[src/rtl/s832_resp_misr_if.sv]
// Response/control bundle between a test harness and the s832 response compactor.
// With S832_RESP_XMASK_EN defined the bundle also carries a per-vector X mask.
interface s832_resp_misr_if #(
    parameter int unsigned WIDTH = 19,
    parameter int unsigned SIG_W = 24,
    parameter int unsigned CNT_W = 16
) ();
    logic             start;
    logic [CNT_W-1:0] num_vectors;
    logic [SIG_W-1:0] golden;
    logic             resp_valid;
    logic [WIDTH-1:0] resp_data;
`ifdef S832_RESP_XMASK_EN
    logic [WIDTH-1:0] resp_mask;
`endif
    logic             resp_ready;
    logic             busy;
    logic             done;
    logic             pass;
    logic [SIG_W-1:0] signature;
    logic [CNT_W-1:0] vec_count;

`ifdef S832_RESP_XMASK_EN
    modport master (
        output start, num_vectors, golden, resp_valid, resp_data, resp_mask,
        input  resp_ready, busy, done, pass, signature, vec_count
    );
    modport slave (
        input  start, num_vectors, golden, resp_valid, resp_data, resp_mask,
        output resp_ready, busy, done, pass, signature, vec_count
    );
`else
    modport master (
        output start, num_vectors, golden, resp_valid, resp_data,
        input  resp_ready, busy, done, pass, signature, vec_count
    );
    modport slave (
        input  start, num_vectors, golden, resp_valid, resp_data,
        output resp_ready, busy, done, pass, signature, vec_count
    );
`endif
endinterface

[src/rtl/s832_resp_misr.sv]
// MISR response compactor for the s832 core: folds N output vectors into a signature
// and compares it with a golden value. Optional X masking via S832_RESP_XMASK_EN.
module s832_resp_misr #(
    parameter int unsigned     WIDTH = 19,
    parameter int unsigned     SIG_W = 24,
    parameter logic [SIG_W-1:0] POLY = 24'hC20001,
    parameter logic [SIG_W-1:0] SEED = 24'h000000,
    parameter int unsigned     CNT_W = 16
) (
    input logic               blif_clk_net,
    input logic               blif_reset_net,
    s832_resp_misr_if.slave   bus
);

    typedef enum logic [2:0] {
        S_IDLE    = 3'd0,
        S_ARM     = 3'd1,
        S_COLLECT = 3'd2,
        S_CHECK   = 3'd3,
        S_DONE    = 3'd4
    } state_t;

    state_t           state_q, state_d;
    logic [SIG_W-1:0] sig_q, sig_d;
    logic [CNT_W-1:0] cnt_q, cnt_d;
    logic [CNT_W-1:0] num_q, num_d;
    logic [SIG_W-1:0] gold_q, gold_d;
    logic             ready_q, ready_d;
    logic             busy_q, busy_d;
    logic             done_q, done_d;
    logic             pass_q, pass_d;

    logic             accept_c;
    logic [WIDTH-1:0] vec_c;
    logic [SIG_W-1:0] misr_next_c;
    logic [CNT_W-1:0] cnt_inc_c;

    // Masked bits are forced to 0 so unknown core outputs cannot corrupt the signature
`ifdef S832_RESP_XMASK_EN
    assign vec_c = bus.resp_data & ~bus.resp_mask;
`else
    assign vec_c = bus.resp_data;
`endif

    assign accept_c    = bus.resp_valid & ready_q;
    assign misr_next_c = {sig_q[SIG_W-2:0], 1'b0}
                       ^ (sig_q[SIG_W-1] ? POLY : {SIG_W{1'b0}})
                       ^ SIG_W'(vec_c);
    assign cnt_inc_c   = cnt_q + CNT_W'(1);

    // Next-state and next-output logic
    always_comb begin
        state_d = state_q;
        sig_d   = sig_q;
        cnt_d   = cnt_q;
        num_d   = num_q;
        gold_d  = gold_q;
        done_d  = done_q;
        pass_d  = pass_q;
        ready_d = 1'b0;
        busy_d  = 1'b0;

        unique case (state_q)
            S_IDLE, S_DONE: begin
                if (bus.start) begin
                    num_d   = bus.num_vectors;
                    gold_d  = bus.golden;
                    sig_d   = SEED;
                    cnt_d   = '0;
                    done_d  = 1'b0;
                    pass_d  = 1'b0;
                    state_d = S_ARM;
                end
            end
            S_ARM: begin
                state_d = (num_q == '0) ? S_CHECK : S_COLLECT;
            end
            S_COLLECT: begin
                if (accept_c) begin
                    sig_d = misr_next_c;
                    cnt_d = cnt_inc_c;
                    if (cnt_inc_c == num_q) begin
                        state_d = S_CHECK;
                    end
                end
            end
            S_CHECK: begin
                pass_d  = (sig_q == gold_q);
                done_d  = 1'b1;
                state_d = S_DONE;
            end
            default: begin
                state_d = S_IDLE;
            end
        endcase

        // Status outputs are registered copies of the state being entered
        ready_d = (state_d == S_COLLECT);
        busy_d  = (state_d == S_ARM) || (state_d == S_COLLECT) || (state_d == S_CHECK);
    end

    // State and output registers
    always_ff @(posedge blif_clk_net) begin
        if (blif_reset_net) begin
            state_q <= S_IDLE;
            sig_q   <= SEED;
            cnt_q   <= '0;
            num_q   <= '0;
            gold_q  <= '0;
            ready_q <= 1'b0;
            busy_q  <= 1'b0;
            done_q  <= 1'b0;
            pass_q  <= 1'b0;
        end else begin
            state_q <= state_d;
            sig_q   <= sig_d;
            cnt_q   <= cnt_d;
            num_q   <= num_d;
            gold_q  <= gold_d;
            ready_q <= ready_d;
            busy_q  <= busy_d;
            done_q  <= done_d;
            pass_q  <= pass_d;
        end
    end

    assign bus.resp_ready = ready_q;
    assign bus.busy       = busy_q;
    assign bus.done       = done_q;
    assign bus.pass       = pass_q;
    assign bus.signature  = sig_q;
    assign bus.vec_count  = cnt_q;

endmodule

[src/flat_wrapper.sv]
// flat-port wrapper written by rule: the top's interface ports become plain ports
module s832_resp_misr_flat 
#(
    parameter int unsigned     WIDTH = 19,
    parameter int unsigned     SIG_W = 24,
    parameter logic [SIG_W-1:0] POLY = 24'hC20001,
    parameter logic [SIG_W-1:0] SEED = 24'h000000,
    parameter int unsigned     CNT_W = 16
)
  (blif_clk_net, blif_reset_net, bus_start, bus_num_vectors, bus_golden, bus_resp_valid, bus_resp_data, bus_resp_ready, bus_busy, bus_done, bus_pass, bus_signature, bus_vec_count);
  s832_resp_misr_if #(.WIDTH(WIDTH), .SIG_W(SIG_W), .CNT_W(CNT_W)) bus_i ();
  input logic blif_clk_net;
  input logic blif_reset_net;
  input wire logic [$bits(bus_i.start)-1:0] bus_start;
  input wire logic [$bits(bus_i.num_vectors)-1:0] bus_num_vectors;
  input wire logic [$bits(bus_i.golden)-1:0] bus_golden;
  input wire logic [$bits(bus_i.resp_valid)-1:0] bus_resp_valid;
  input wire logic [$bits(bus_i.resp_data)-1:0] bus_resp_data;
  output wire logic [$bits(bus_i.resp_ready)-1:0] bus_resp_ready;
  output wire logic [$bits(bus_i.busy)-1:0] bus_busy;
  output wire logic [$bits(bus_i.done)-1:0] bus_done;
  output wire logic [$bits(bus_i.pass)-1:0] bus_pass;
  output wire logic [$bits(bus_i.signature)-1:0] bus_signature;
  output wire logic [$bits(bus_i.vec_count)-1:0] bus_vec_count;
  assign bus_i.start = bus_start;
  assign bus_i.num_vectors = bus_num_vectors;
  assign bus_i.golden = bus_golden;
  assign bus_i.resp_valid = bus_resp_valid;
  assign bus_i.resp_data = bus_resp_data;
  assign bus_resp_ready = bus_i.resp_ready;
  assign bus_busy = bus_i.busy;
  assign bus_done = bus_i.done;
  assign bus_pass = bus_i.pass;
  assign bus_signature = bus_i.signature;
  assign bus_vec_count = bus_i.vec_count;
  s832_resp_misr #(.WIDTH(WIDTH), .SIG_W(SIG_W), .POLY(POLY), .SEED(SEED), .CNT_W(CNT_W)) u_core (.blif_clk_net(blif_clk_net), .blif_reset_net(blif_reset_net), .bus(bus_i));
endmodule
[config.mk]
export PLATFORM = asap7
export DESIGN_NAME = s832_resp_misr_flat
export DESIGN_NICKNAME = d
export VERILOG_FILES = /design/src/rtl/s832_resp_misr_if.sv /design/src/rtl/s832_resp_misr.sv /design/src/flat_wrapper.sv
export SDC_FILE = /design/constraint.sdc
export NUM_CORES = 1
export LEC_CHECK = 0
export BUFFER_PORTS_ARGS = -buffer_cell BUFx2_ASAP7_75t_R
export CAP_MARGIN = 20
export CORE_ASPECT_RATIO = 1.1
export CORE_UTILIZATION = 40
export CORNER = TC
export CTS_CLUSTER_SIZE = 16
export DETAILED_ROUTE_END_ITERATION = 12
export PLACE_DENSITY = 0.72
export SLEW_MARGIN = 20
export SYNTH_ARGS = -nofsm -noshare
export SYNTH_HDL_FRONTEND = slang
export SYNTH_SLANG_ARGS = --single-unit
export TNS_END_PERCENT = 20
[constraint.sdc]
# times in ps, capacitances in fF
create_clock -name blif_clk_net -period 280 [get_ports blif_clk_net]
set_input_delay 42 -clock blif_clk_net [delete_from_list [all_inputs] [get_ports blif_clk_net]]
set_output_delay 42 -clock blif_clk_net [all_outputs]
set_load 1 [all_outputs]
== After elaboration in Yosys (flattened, before gate mapping) ==
Index checks and enable logic that the tools add are counted.
Storage, ports and cells
  flip-flop bits (word level): 87
  input bits: 63
Operators by class
  add/sub/neg operators: 1
  equality and inequality tests: 11
  multiplexer cells: 15
  bitwise logic cells: 3
  reductions and logical operators: 10
Operators with widths (number)
  $mux W24: 3
  $pmux W24 S2: 1
  $mux W16: 2
  $pmux W16 S2: 1
  $eq A24 B24 Y1: 1
  $xor A24 B19 Y24: 1
  $xor A24 B24 Y24: 1
  $add A16 B1 Y16 const B: 1
  $eq A16 B16 Y1: 1
  $logic_not A16 Y1: 1
  $eq A3 B2 Y1 const B: 4
  $pmux W3 S4: 1
  $mux W3: 3
  $eq A3 B1 Y1 const B: 2
  $pmux W1 S2: 2
  $reduce_and A2 Y1: 2
  $reduce_bool A2 Y1: 2
  $eq A3 B3 Y1 const B: 1
  $logic_not A3 Y1: 1
  $reduce_and A3 Y1: 1
  $logic_or A1 B1 Y1: 2
  $mux W1: 2
  $ne A2 B1 Y1 const B: 1
  $ne A2 B2 Y1 const B: 1
  other kinds (2): 2

== Longest topological paths before layout ==
Gate-level depths: netlist of the first run.
  word-level depth: 8
  gate-level depth with buffers: 9

== Worst setup path after synthesis of the first run ==
No wires, ideal clock.
  path type: reg2reg
  from: register u_core.cnt_q[2], in the netlist u_core.bus.vec_count[2]
  to: register u_core.state_q[0]
  arrival time: 296.4 ps
  setup slack: -36.7 ps
  cell stages (with the launch flop): 8
  path buffers: 2
  period minus slack after synthesis: 316.7 ps
  cell sequence: DFFHQNx1 OR5x1 BUFx3 BUFx6f XNOR2x2 AND5x1 AND5x1 AO32x2
On the way
  longest elaborated chain between the ends: 5
Ends and longest elaborated chain
  start: declaration: RTL line s832_resp_misr.sv:25  | logic [CNT_W-1:0] cnt_q, cnt_d;
  start signal: assignment: RTL line s832_resp_misr.sv:117  | cnt_q <= cnt_d;
  $add A16 B1 Y16: RTL line s832_resp_misr.sv:49  | assign cnt_inc_c = cnt_q + CNT_W'(1);
  $eq A16 B16 Y1: RTL line s832_resp_misr.sv:82  | if (cnt_inc_c == num_q) begin
  $mux W3: RTL line s832_resp_misr.sv:82
  $mux W3: RTL line s832_resp_misr.sv:79  | if (accept_c) begin
  $pmux W3 S4: RTL line s832_resp_misr.sv:63  | unique case (state_q)
  end signal: assignment: RTL line s832_resp_misr.sv:115  | state_q <= state_d;
  end: declaration: RTL line s832_resp_misr.sv:23  | state_t state_q, state_d;
No other way between the ends.
A chain may end at the register's enable or synchronous reset.

== Final worst setup path of the first run ==
Same ends and word-level chain as after synthesis.

==> impl_results.md, run 1 <==
- Hold Path Sink: u_core.gold_q[3]
- Slew margin rel.: 72.34%
- Worst min path class: in2reg
- Global Route M2 Usage: between 10% and 20%
- Synth unique cells: 31
- Fin crit period: between 300 and 400 ps
- Largest stage delay on the critical path: roughly 65 ps
- Synth Instances: about 540
- RD Place Congestion: approximately 0.55
- Critical R2R Capture: u_core.state_q[0]
- Worst EP required: between 300 and 400 ps
- Fin worst setup slack: -24.19 ps
- Clock Pin Slew Worst Setup and Hold Paths: approximately 26 ps
- Fmax: around 3.3 GHz
- Worst slack at placement: -25.97 ps
- Placed instance area: around 83 um2
- Syn Area/Cell: roughly 0.13 um2
- Synth warn: 1
- Crit Path Category: reg2reg
- Hold Crit Start: bus_golden[3]
- Worst-path fanout max: 9
- H-Tree Level Count: 3
- CP arrival: between 300 and 400 ps
- Vias in the first global route: 5211
- Starting density of the core: about two fifths
- Maximum root-to-sink buffer count: 2
- ANT cells: 0
- First-pass GRT wire length: roughly 2.5 mm
- HPWL after DPL: about 1.2 mm
- Row cnt: 51
- Clk Latency, worst-skew pair: 64 ps
- Num ports: ~110
- Crit. End Element: flop
- DRT Wirelength: ~1.6 mm
- Max-Cap Viols: 0
- Top_reg_cell synth: DFFHQNx1
- Critical path buffer and inverter count: 1
- Clk_skew: 4.557 ps
- RSZ-0062 raised after global routing: true
- Fillcell total: around 870
- Number of cells on the worst hold path: 2
- R2r startpoint: u_core.bus.vec_count[2]
- Reg2reg path depth: 7
- Fraction of layout cells with a size suffix above 1: a little over half
- Aggregate global-route resource usage: approximately 8.4%
- Clk sinks: 87
- Die Y: roughly 16 um
- Die X: 14.62 um
- Final nets: 730
- Post-layout util: about half
- Full die area: 232.2 um2
- Worst-Margin Slew: roughly 89 ps
- Routed length per instance: a little over 2 um
- Crit-path slowest cell: DFFHQNx1
- Final instance area: roughly 85 um2
- Routed Antenna Nets: 0
- Critical path cell sequence: OR5x1, BUFx6f, OR4x1, XNOR2x1, NAND2x1, AND5x2, AO32x2
- DRC: 0
- Vias per Instance: around 6.7
- Flop2flop setup slack: -24 ps
- Tcrit/Tclk final: 108.6%
- Num CTS Buffers: 9
- Mapped Nets: around 600
- DRT iter0 DRCs: between 150 and 200
- Root cell of the clock tree: BUFx4
- Failing checks: setup timing
- Worst Hold Slack: just over 7 ps
- Global routing's busiest layer: M3
- M3 GRT Util: between 10% and 20%
- 1st-pass router iterations: 4
- Leakage: slightly above 0.08 uW
- CP delay by family, top: simple AND/OR/NAND/NOR gates
- Largest net degree at the start of global routing: between 40 and 50
- Power per standard cell area: roughly 9300 nW/um2
- Final count of negative-setup-slack endpoints: 2
- Slew Viols, Final: 0
- CTS tree: built
- Global route overflow: 0
- Area delta synth->final: 20.72%
- VDD IR max: around 2700 uV
- Seq/Total Area, Yosys: about 36%
- Run status: finished with violations
- Post-synthesis async set-or-reset flop share: 0%
- Routed vias: 5155
- Hold Vio Cnt, Final: 0
- M4 usage: roughly 2.7%
- Mapped Area: about 70 um2
- Floorplan core area: roughly 170 um2
- Port-buffer cells: around 110
- Number of synthesized register bits: 87
- CP Launch Type: flop
## routing by layer
metal  part of all wire [%]  wire length (um)  up-vias
M1                        -                 -     2050
M2                       36               566     2745
M3                       50               784      301
M4                      9.5               149       59
M5                      3.8                60        0
M6                        0                 0        0
M7                        0                 0        -
## sequential cells by signal (all words and copies together), names as in the netlist
| name | cells |
|---|---|
| u_core.state_q | 3 |
| u_core.num_q | 16 |
| u_core.bus.busy | 1 |
| u_core.bus.resp_ready | 1 |
| u_core.gold_q | 24 |
| u_core.bus.vec_count | 16 |
| u_core.bus.signature | 24 |
| u_core.bus.done | 1 |
| u_core.bus.pass | 1 |
## how the worst max path moves through the flow
stage | to | depth (start not counted) | slack, ps | start
global route | u_core.state_q[0] | 7 | -28 | u_core.bus.vec_count[2]
detailed placement | u_core.state_q[0] | 7 | -26 | u_core.bus.vec_count[2]
floorplan | u_core.state_q[0] | 8 | -33 | u_core.bus.vec_count[0]
global placement | u_core.state_q[0] | 7 | -23 | u_core.bus.vec_count[2]
CTS | u_core.state_q[0] | 7 | -22 | u_core.bus.vec_count[1]
finish | u_core.state_q[0] | 7 | -24 | u_core.bus.vec_count[2]
## worst reg2reg max path, stage delays in order, from the launching register on
cell      delay [ps]
DFFHQNx1          65
OR5x1             48
BUFx6f            25
OR4x1             42
XNOR2x1           27
NAND2x1           15
AND5x2            42
AO32x2            29
## stage by stage
stage | std cells | total power, uW | setup TNS, ps
finish | 773 | 782.8 | -46.89
global route | 773 | 804.7 | -60.79
CTS | 773 | 785.1 | -42.13
global placement | 757 | 589.5 | -48.56
detailed placement | 757 | 590.8 | -55.98
floorplan | 535 | 550.9 | -49.83
## report_power, final
group	switching (uW)	leakage (uW)	internal [uW]
clock	118	0.00169	87.9
sequential	17.8	0.0194	394
combinational	68.8	0.0611	95.9
total	205	0.0821	578
## synthesized netlist by cell type, types with 19 or more instances
| master | count | area share, % |
|---|---|---|
| AND2x2 | 32 | 4.0 |
| AND3x1 | 26 | 3.2 |
| AO21x1 | 19 | 2.4 |
| BUFx2 | 36 | 3.7 |
| DFFHQNx1 | 87 | 36 |
| INVx1 | 59 | 3.7 |
| NAND2x1 | 45 | 5.6 |
| OA211x2 | 42 | 7.0 |
| OA21x2 | 33 | 4.8 |
| OR3x1 | 21 | 2.6 |
| XNOR2x2 | 37 | 8.5 |
| XOR2x2 | 24 | 5.5 |
## cell families (layout without fill, tap and decap cells)
kind of cell    count (synthesis)  after routing  share of synthesized area (%)
buf+inv                        98            234                          7.968
simple gates                  167            167                          22.11
compound gates                117            117                          18.51
flops                          87             87                          36.20
xor+xnor                       66             66                          15.21
## timing repair
item,4_1_cts,5_1_grt
resized for setup,1,2
setup endpoints to repair,3,7
gates cloned,0,0
hold buffers,0,0
setup buffers,1,0
pin swaps,2,1
## cell usage in the layout (no fill, tap or decap), types with 4 or more instances in the layout
cell type,Yosys,routed
OA21x2,33,33
OR2x2,10,10
AND5x1,5,4
AOI21x1,11,11
OR3x1,21,20
BUFx6f,2,5
AND3x1,26,26
DFFHQNx1,87,87
XNOR2x1,5,5
XOR2x2,24,24
BUFx4,0,9
NAND2x1,45,45
OR5x1,6,6
OR4x1,6,6
BUFx2,36,109
OA211x2,42,42
BUFx3,1,48
INVx1,59,58
AO21x1,19,19
XNOR2x2,37,37
AND2x2,32,32
AND4x1,7,7
## area by class of cell
class / count / area (um2) / share of cell area, %
Multi-Input combinational cell: 350 / 39.32 / 46.48
Clock buffer: 15 / 1.487 / 1.758
Tap cell: 102 / 2.974 / 3.515
Sequential cell: 87 / 25.37 / 29.98
Timing Repair Buffer: 160 / 12.86 / 15.20
Inverter: 59 / 2.595 / 3.067
Power figures use the tool's default switching activity.
==> run 2: changes to the inputs <==
--- a/config.mk
+++ b/config.mk
@@ -5,6 +5,7 @@
 export SDC_FILE = /design/constraint.sdc
 export NUM_CORES = 1
 export LEC_CHECK = 0
+export ABC_AREA = 1
 export BUFFER_PORTS_ARGS = -buffer_cell BUFx2_ASAP7_75t_R
 export CAP_MARGIN = 20
 export CORE_ASPECT_RATIO = 1.1
==> run 2 against run 1 <==
Net effect: the flow still finishes with violations (setup timing); hold slack worse by 2.1 ps; highest routed layer unchanged; combinational power is 25% lower; flip-flop and latch count stayed put; via count is 1.8% higher; critical path depth is 4 higher.
==> impl_results.md, run 2 <==
- Fraction of layout cells with a size suffix above 1: about 46%
- M3 GRT Util: between 10% and 20%
- Global route overflow: 0
- VDD IR max: about 3200 uV
- Global routing's busiest layer: M2
- Slew Viols, Final: 0
- DRT iter0 DRCs: 134
- Synth Instances: 541
- CP arrival: 360 ps
- Ranking of synthesized cells by area: DFFHQNx1 (36%), AO22x1 (13%), XOR2x2 (8.1%)
- Worst-Margin Slew: a little under 90 ps
- Area delta synth->final: 26.93%
- Post-layout util: between 50% and 60%
- Post-synthesis async set-or-reset flop share: 0%
- RD Place Congestion: approximately 0.56
- Power per standard cell area: roughly 8800 nW/um2
- Fillcell total: 823
- DRT Wirelength: around 1.6 mm
- Port-buffer cells: roughly 110
- Clk sinks: 87
- Final nets: just under 800
- First-pass GRT wire length: roughly 2.5 mm
- Mapped Nets: 604
- Num ports: 107
- Vias in the first global route: ~5400
- Root cell of the clock tree: BUFx4
- Global Route M2 Usage: 17.95%
- Maximum root-to-sink buffer count: 2
- Final instance area: 90.24 um2
- Crit. End Element: flop
- Starting density of the core: 40.86%
- Num CTS Buffers: 9
- Routed Antenna Nets: 0
- Worst min path class: in2reg
- Failing checks: setup timing
- Vias per Instance: about 6.3
- Syn Area/Cell: 0.1314 um2
- Number of synthesized register bits: 87
- Fin Setup TNS: -47.54 ps
- Crit Path Category: reg2reg
- Clk Latency, worst-skew pair: a little under 70 ps
- Run status: finished with violations
- Worst EP required: 335 ps
- Largest net degree at the start of global routing: between 40 and 50
- Synth unique cells: 30
- RSZ-0062 raised after global routing: true
- Final count of negative-setup-slack endpoints: 2
- Floorplan core area: ~170 um2
- Slew margin rel.: around 72%
- Synth cell count leaders: INVx1 (98), DFFHQNx1 (87), AO22x1 (69)
- Leakage: 0.08489 uW
- Seq/Total Area, Yosys: 35.68%
- Cell taking the most area after synthesis: DFFHQNx1
- Most common cell after layout, fill and taps aside: BUFx2
- Mapped Area: 71.09 um2
- ANT cells: 0
- Routed vias: roughly 5200
- Max-Cap Viols: 0
- CP Launch Type: flop
- Full die area: 235.1 um2
- Top cell type's share of synthesized area: between 30 and 40%
- Top_reg_cell synth: DFFHQNx1
- M4 usage: 2.711%
- Commonest non-fill, non-tap cells in the layout: BUFx2 (149), INVx1 (98), DFFHQNx1 (87)
- Most frequent cell after synthesis: INVx1
- Tcrit/Tclk final: 108.9%
- Worst-path fanout max: 3
- Routed length per instance: 1.902 um
- Placed instance area: roughly 84 um2
- CTS tree: built
- Aggregate global-route resource usage: 8.430%
- 1st-pass router iterations: 4
- Synth warn: 1
- Total power: slightly below 800 uW
- Clk_skew: ~5.7 ps
- H-Tree Level Count: 3
- Hold Vio Cnt, Final: 0
- Die Y: around 16 um
- Fin worst setup slack: -24.89 ps
- Row cnt: 51
- Fin crit period: between 300 and 400 ps
- Die X: about 15 um
- Fmax: between 3 and 4 GHz
- Clock Pin Slew Worst Setup and Hold Paths: roughly 33 ps
- DRC: 0
- HPWL after DPL: about 1.2 mm
==> run 2: layout make-up <==
cell class	count	area, um2	share of cell area (%)
well taps	102	2.974	3.296
flip-flops and latches	87	25.37	28.11
multi-input cells	328	39.48	43.76
inverters	103	4.622	5.122
clock buffers	10	1.356	1.503
repair buffers	192	14.89	16.50
clock inverters	6	1.545	1.713
==> run 2: cell families after synthesis <==
kind of cell,Yosys count,share of synthesized area [%]
and+or+nand+nor,150,21.31
buffers and inverters,126,8.860
AOI/OAI and AO/OA,118,20.57
DFF,87,35.68
xor gates and xnor gates,60,13.58
==> run 2: path summary, 6_finish.rpt <==
check,startpoint,slack [ps],cells past startpoint,endpoint
max,u_core.bus.vec_count[0],-25,11,u_core.bus.resp_ready
min,bus_golden[14],5,3,u_core.gold_q[14]
max reg2reg,u_core.bus.vec_count[0],-25,11,u_core.bus.resp_ready
min reg2reg,u_core.bus.done,67,2,u_core.bus.done
==> run 2: repair_timing <==
| item | in CTS | in global routing |
|---|---|---|
| gates resized for setup | 3 | 1 |
| pin swaps | 6 | 4 |
| setup buffers | 1 | 2 |
| endpoints found under the hold margin | 43 | 1 |
| endpoints found under the setup margin | 2 | 4 |
| hold buffers | 42 | 1 |
==> run 2: through the flow <==
| step | setup slack [ps] | instances | hold WS [ps] |
|---|---|---|---|
| floorplan | -39.82 | 541 | 49.09 |
| global placement | -15.78 | 766 | 65.66 |
| detailed placement | -21.97 | 766 | 65.92 |
| CTS | -21.32 | 825 | 3.102 |
| global route | -36.28 | 828 | 0.3079 |
| finish | -24.89 | 828 | 5.114 |
==> run 2: where the power goes <==
part / total [uW] / switching (uW) / leakage (uW) / internal [uW]
sequential: 400 / 13.5 / 0.0193 / 387
clock: 268 / 156 / 0.00279 / 111
combinational: 124 / 57.1 / 0.0628 / 67.2
==> run 2: per-layer routing <==
layer / routed length, um / share of wire, %
M5: 69 / 4.4
M4: 134 / 8.5
M7: 0 / 0
M3: 774 / 49
M6: 0 / 0
M2: 597 / 38
==> run 2: critical path: stages (launching register included) <==
cell      delay, ps
DFFHQNx1         68
NOR2x2           22
BUFx6f           22
NAND2x2          15
NOR2x1           22
XOR2x2           41
XOR2x2           29
NAND2x1          13
NOR3x1           15
NAND2x1          18
OAI21x1          15
NOR2x2           11
==> run 3: changes to the inputs <==
--- a/config.mk
+++ b/config.mk
@@ -6,14 +6,13 @@
 export NUM_CORES = 1
 export LEC_CHECK = 0
 export ABC_AREA = 1
-export BUFFER_PORTS_ARGS = -buffer_cell BUFx2_ASAP7_75t_R
-export CAP_MARGIN = 20
 export CORE_ASPECT_RATIO = 1.1
 export CORE_UTILIZATION = 40
 export CORNER = TC
 export CTS_CLUSTER_SIZE = 16
 export DETAILED_ROUTE_END_ITERATION = 12
-export PLACE_DENSITY = 0.72
+export DONT_BUFFER_PORTS = 1
+export PLACE_DENSITY = 0.66
 export SLEW_MARGIN = 20
 export SYNTH_ARGS = -nofsm -noshare
 export SYNTH_HDL_FRONTEND = slang
==> run 3 against run 2 <==
Net effect: the flow still finishes with violations (setup timing); combinational power barely moved; largest cell class unchanged; critical path depth rose by 2; fmax rose by 2.1%; hold slack got worse by 1.4 ps; cell count fell by 6.8%; worst setup slack improved by 6.3 ps; non-clock buffer count fell by 56; flip-flop and latch count did not move; utilization fell by 2.9 points.
==> impl_results.md, run 3 (synthesis gave the netlist of run 2 again) <==
- Run status: finished with violations
- Failing checks: setup timing
- Global routing's busiest layer: M3
- Clk_skew: about 4.8 ps
- Net Sw Frac: between 20 and 30%
- Worst-path fanout max: 4
- Maximum root-to-sink buffer count: 2
- Port-buffer cells: 0
- Die X: roughly 15 um
- HPWL after DPL: between 1 and 1.5 mm
- Vias in the first global route: about 5000
- Post-layout util: 48.99%
- Leakage: 0.08017 uW
- First-pass GRT wire length: around 2.5 mm
- Fin Setup TNS: -36.47 ps
- Area delta synth->final: 19.89%
- Critical path buffer and inverter count: 2
- Clock power frac: 30.2%
- Power per standard cell area: around 8800 nW/um2
- Clock Pin Slew Worst Setup and Hold Paths: slightly below 30 ps
- Reg2reg path depth: 13
- Aggregate global-route resource usage: approximately 8.5%
- DRT Wirelength: ~1.6 mm
- Number of cells on the worst hold path: 3
- M4 usage: about 3.9%
- Worst slack at placement: -24.08 ps
- Crit-path slowest cell: DFFHQNx1
- VDD IR max: 2953 uV
- Fin crit period: about 300 ps
- Row cnt: a little over 50
- DRT iter0 DRCs: 82
- Critical R2R Capture: u_core.state_q[0]
- CTS tree: built
- Routed vias: between 5000 and 6000
- Pint: between 500 and 600 uW
- Slew margin rel.: 66.63%
- Max-Cap Viols: 0
- Commonest non-fill, non-tap cells in the layout: INVx1 (98), DFFHQNx1 (87), BUFx2 (86)
- Multi-input gate area: between 30 and 40 um2
- Most common cell after layout, fill and taps aside: INVx1
- ANT cells: 0
- RSZ-0062 raised after global routing: true
- 1st-pass router iterations: 3
- Vias per Instance: between 6 and 7
- Crit Path Category: reg2reg
- Worst EP required: around 330 ps
- Hold Crit Start: blif_reset_net
- FF+latch area: between 20 and 30 um2
- Reg power frac: 53.3%
- Largest stage delay on the critical path: between 60 and 70 ps
- CP arrival: around 350 ps
- Largest net degree at the start of global routing: 43
- Tcrit/Tclk final: 106.6%
- DRC: 0
- M3 GRT Util: 18.36%
- Slew Viols, Final: 0
- Global route overflow: 0
- Root cell of the clock tree: BUFx4
- Die Y: 15.98 um
- Num CTS Buffers: 9
- Clk sinks: 87
- Total power: roughly 750 uW
- Critical Path Most Common Cell: AOI21x1
- Hold Path Sink: u_core.bus.pass
- Fmax: between 3 and 4 GHz
- R2r startpoint: u_core.bus.vec_count[1]
- Placed instance area: 76.76 um2
- Final count of negative-setup-slack endpoints: 2
- Fraction of layout cells with a size suffix above 1: 41.19%
- Full die area: around 240 um2
- Fillcell total: between 800 and 900
- CP delay by family, top: simple AND/OR/NAND/NOR gates
- Global Route M2 Usage: 16.89%
- Crit. End Element: flop
- Fraction of power consumed by combinational cells: 16.5%
- Final instance area: 85.23 um2
- Routed Antenna Nets: 0
- Hold Vio Cnt, Final: 0
- Flop2flop setup slack: -19 ps
- Psw: approximately 210 uW
- H-Tree Level Count: 3
- Fin worst setup slack: -18.55 ps
- RD Place Congestion: roughly 0.55
- Critical path cell sequence: NOR2x2, NAND2x2, NOR2x2, BUFx3, INVx1, OAI21x1, AOI21x1, NOR2x1, AOI21x1, NAND2x1, NOR2x1, NAND2x1, AOI21x1
- Floorplan core area: between 150 and 200 um2
- Worst-Margin Slew: approximately 110 ps
- Final nets: 728
- Starting density of the core: about two fifths
- CP Launch Type: flop
- Worst min path class: in2reg
- Routed length per instance: 2.098 um
- Clk Latency, worst-skew pair: between 60 and 70 ps
- Num ports: between 100 and 150
## run 3: cell types whose count changed in the layout (fill, tap and decap cells not counted), moves of 2 or more
cell	change
CKINVDCx5p33	-3
BUFx3	+7
INVx6	+2
INVx3	+2
BUFx2	-63
## run 3: area by class of cell
type / count / share of cell area, %
flip-flops and latches: 87 / 29.76
multi-input cells: 328 / 46.48
clock buffers: 11 / 1.403
inverters: 103 / 5.423
repair buffers: 136 / 12.86
clock inverters: 5 / 0.5816
well taps: 102 / 3.490
## run 3: layer usage
metal / vias to the layer above / routed length (um) / share of wire [%]
M1: 1997 / - / -
M2: 2692 / 558 / 34
M3: 280 / 829 / 51
M4: 62 / 184 / 11
M5: 0 / 48 / 3.0
M6: 0 / 0 / 0
M7: - / 0 / 0
## run 3: per-stage QoR
| step | hold slack (ps) | std cells |
|---|---|---|
| 6_report | 3.733 | 772 |
| 5_1_grt | 0.3289 | 772 |
| 4_1_cts | 1.992 | 772 |
| 3_5_place_dp | 38.22 | 668 |
| 3_3_place_gp | 37.82 | 668 |
| 2_1_floorplan | 49.09 | 541 |
## run 3: worst max-delay path by stage
| stage | from | end | slack (ps) | cells past startpoint |
|---|---|---|---|---|
| 3_3_place_gp | u_core.bus.vec_count[1] | u_core.bus.resp_ready | -23 | 11 |
| 2_1_floorplan | u_core.bus.vec_count[0] | u_core.bus.resp_ready | -40 | 12 |
| 6_report | u_core.bus.vec_count[1] | u_core.state_q[0] | -19 | 13 |
| 5_1_grt | u_core.bus.vec_count[1] | u_core.bus.resp_ready | -31 | 12 |
| 3_5_place_dp | u_core.bus.vec_count[1] | u_core.bus.resp_ready | -24 | 11 |
| 4_1_cts | u_core.bus.vec_count[3] | u_core.state_q[0] | -18 | 12 |
## run 3: power groups by stage
stage          Clock (uW)  Combinational [uW]  Sequential (uW)
2_1_floorplan           0                86.9              414
3_3_place_gp            0                98.8              416
3_5_place_dp            0                99.8              416
4_1_cts               230                 124              400
5_1_grt               242                 130              401
6_report              227                 124              401
## run 3: worst reg2reg max path, delay by kind of cell (launching register included)
kind | cells | stage delay, ps
and+or+nand+nor | 7 | 127
AOI/OAI and AO/OA | 4 | 57
buffers and inverters | 2 | 34
DFF | 1 | 67
## run 3: repair_timing
| item | CTS | global route |
|---|---|---|
| setup buffers | 3 | 0 |
| gates resized for setup | 5 | 1 |
| setup endpoints to repair | 2 | 4 |
| hold buffers | 85 | 0 |
| hold endpoints to repair | 43 | 0 |
| pin swaps | 8 | 0 |
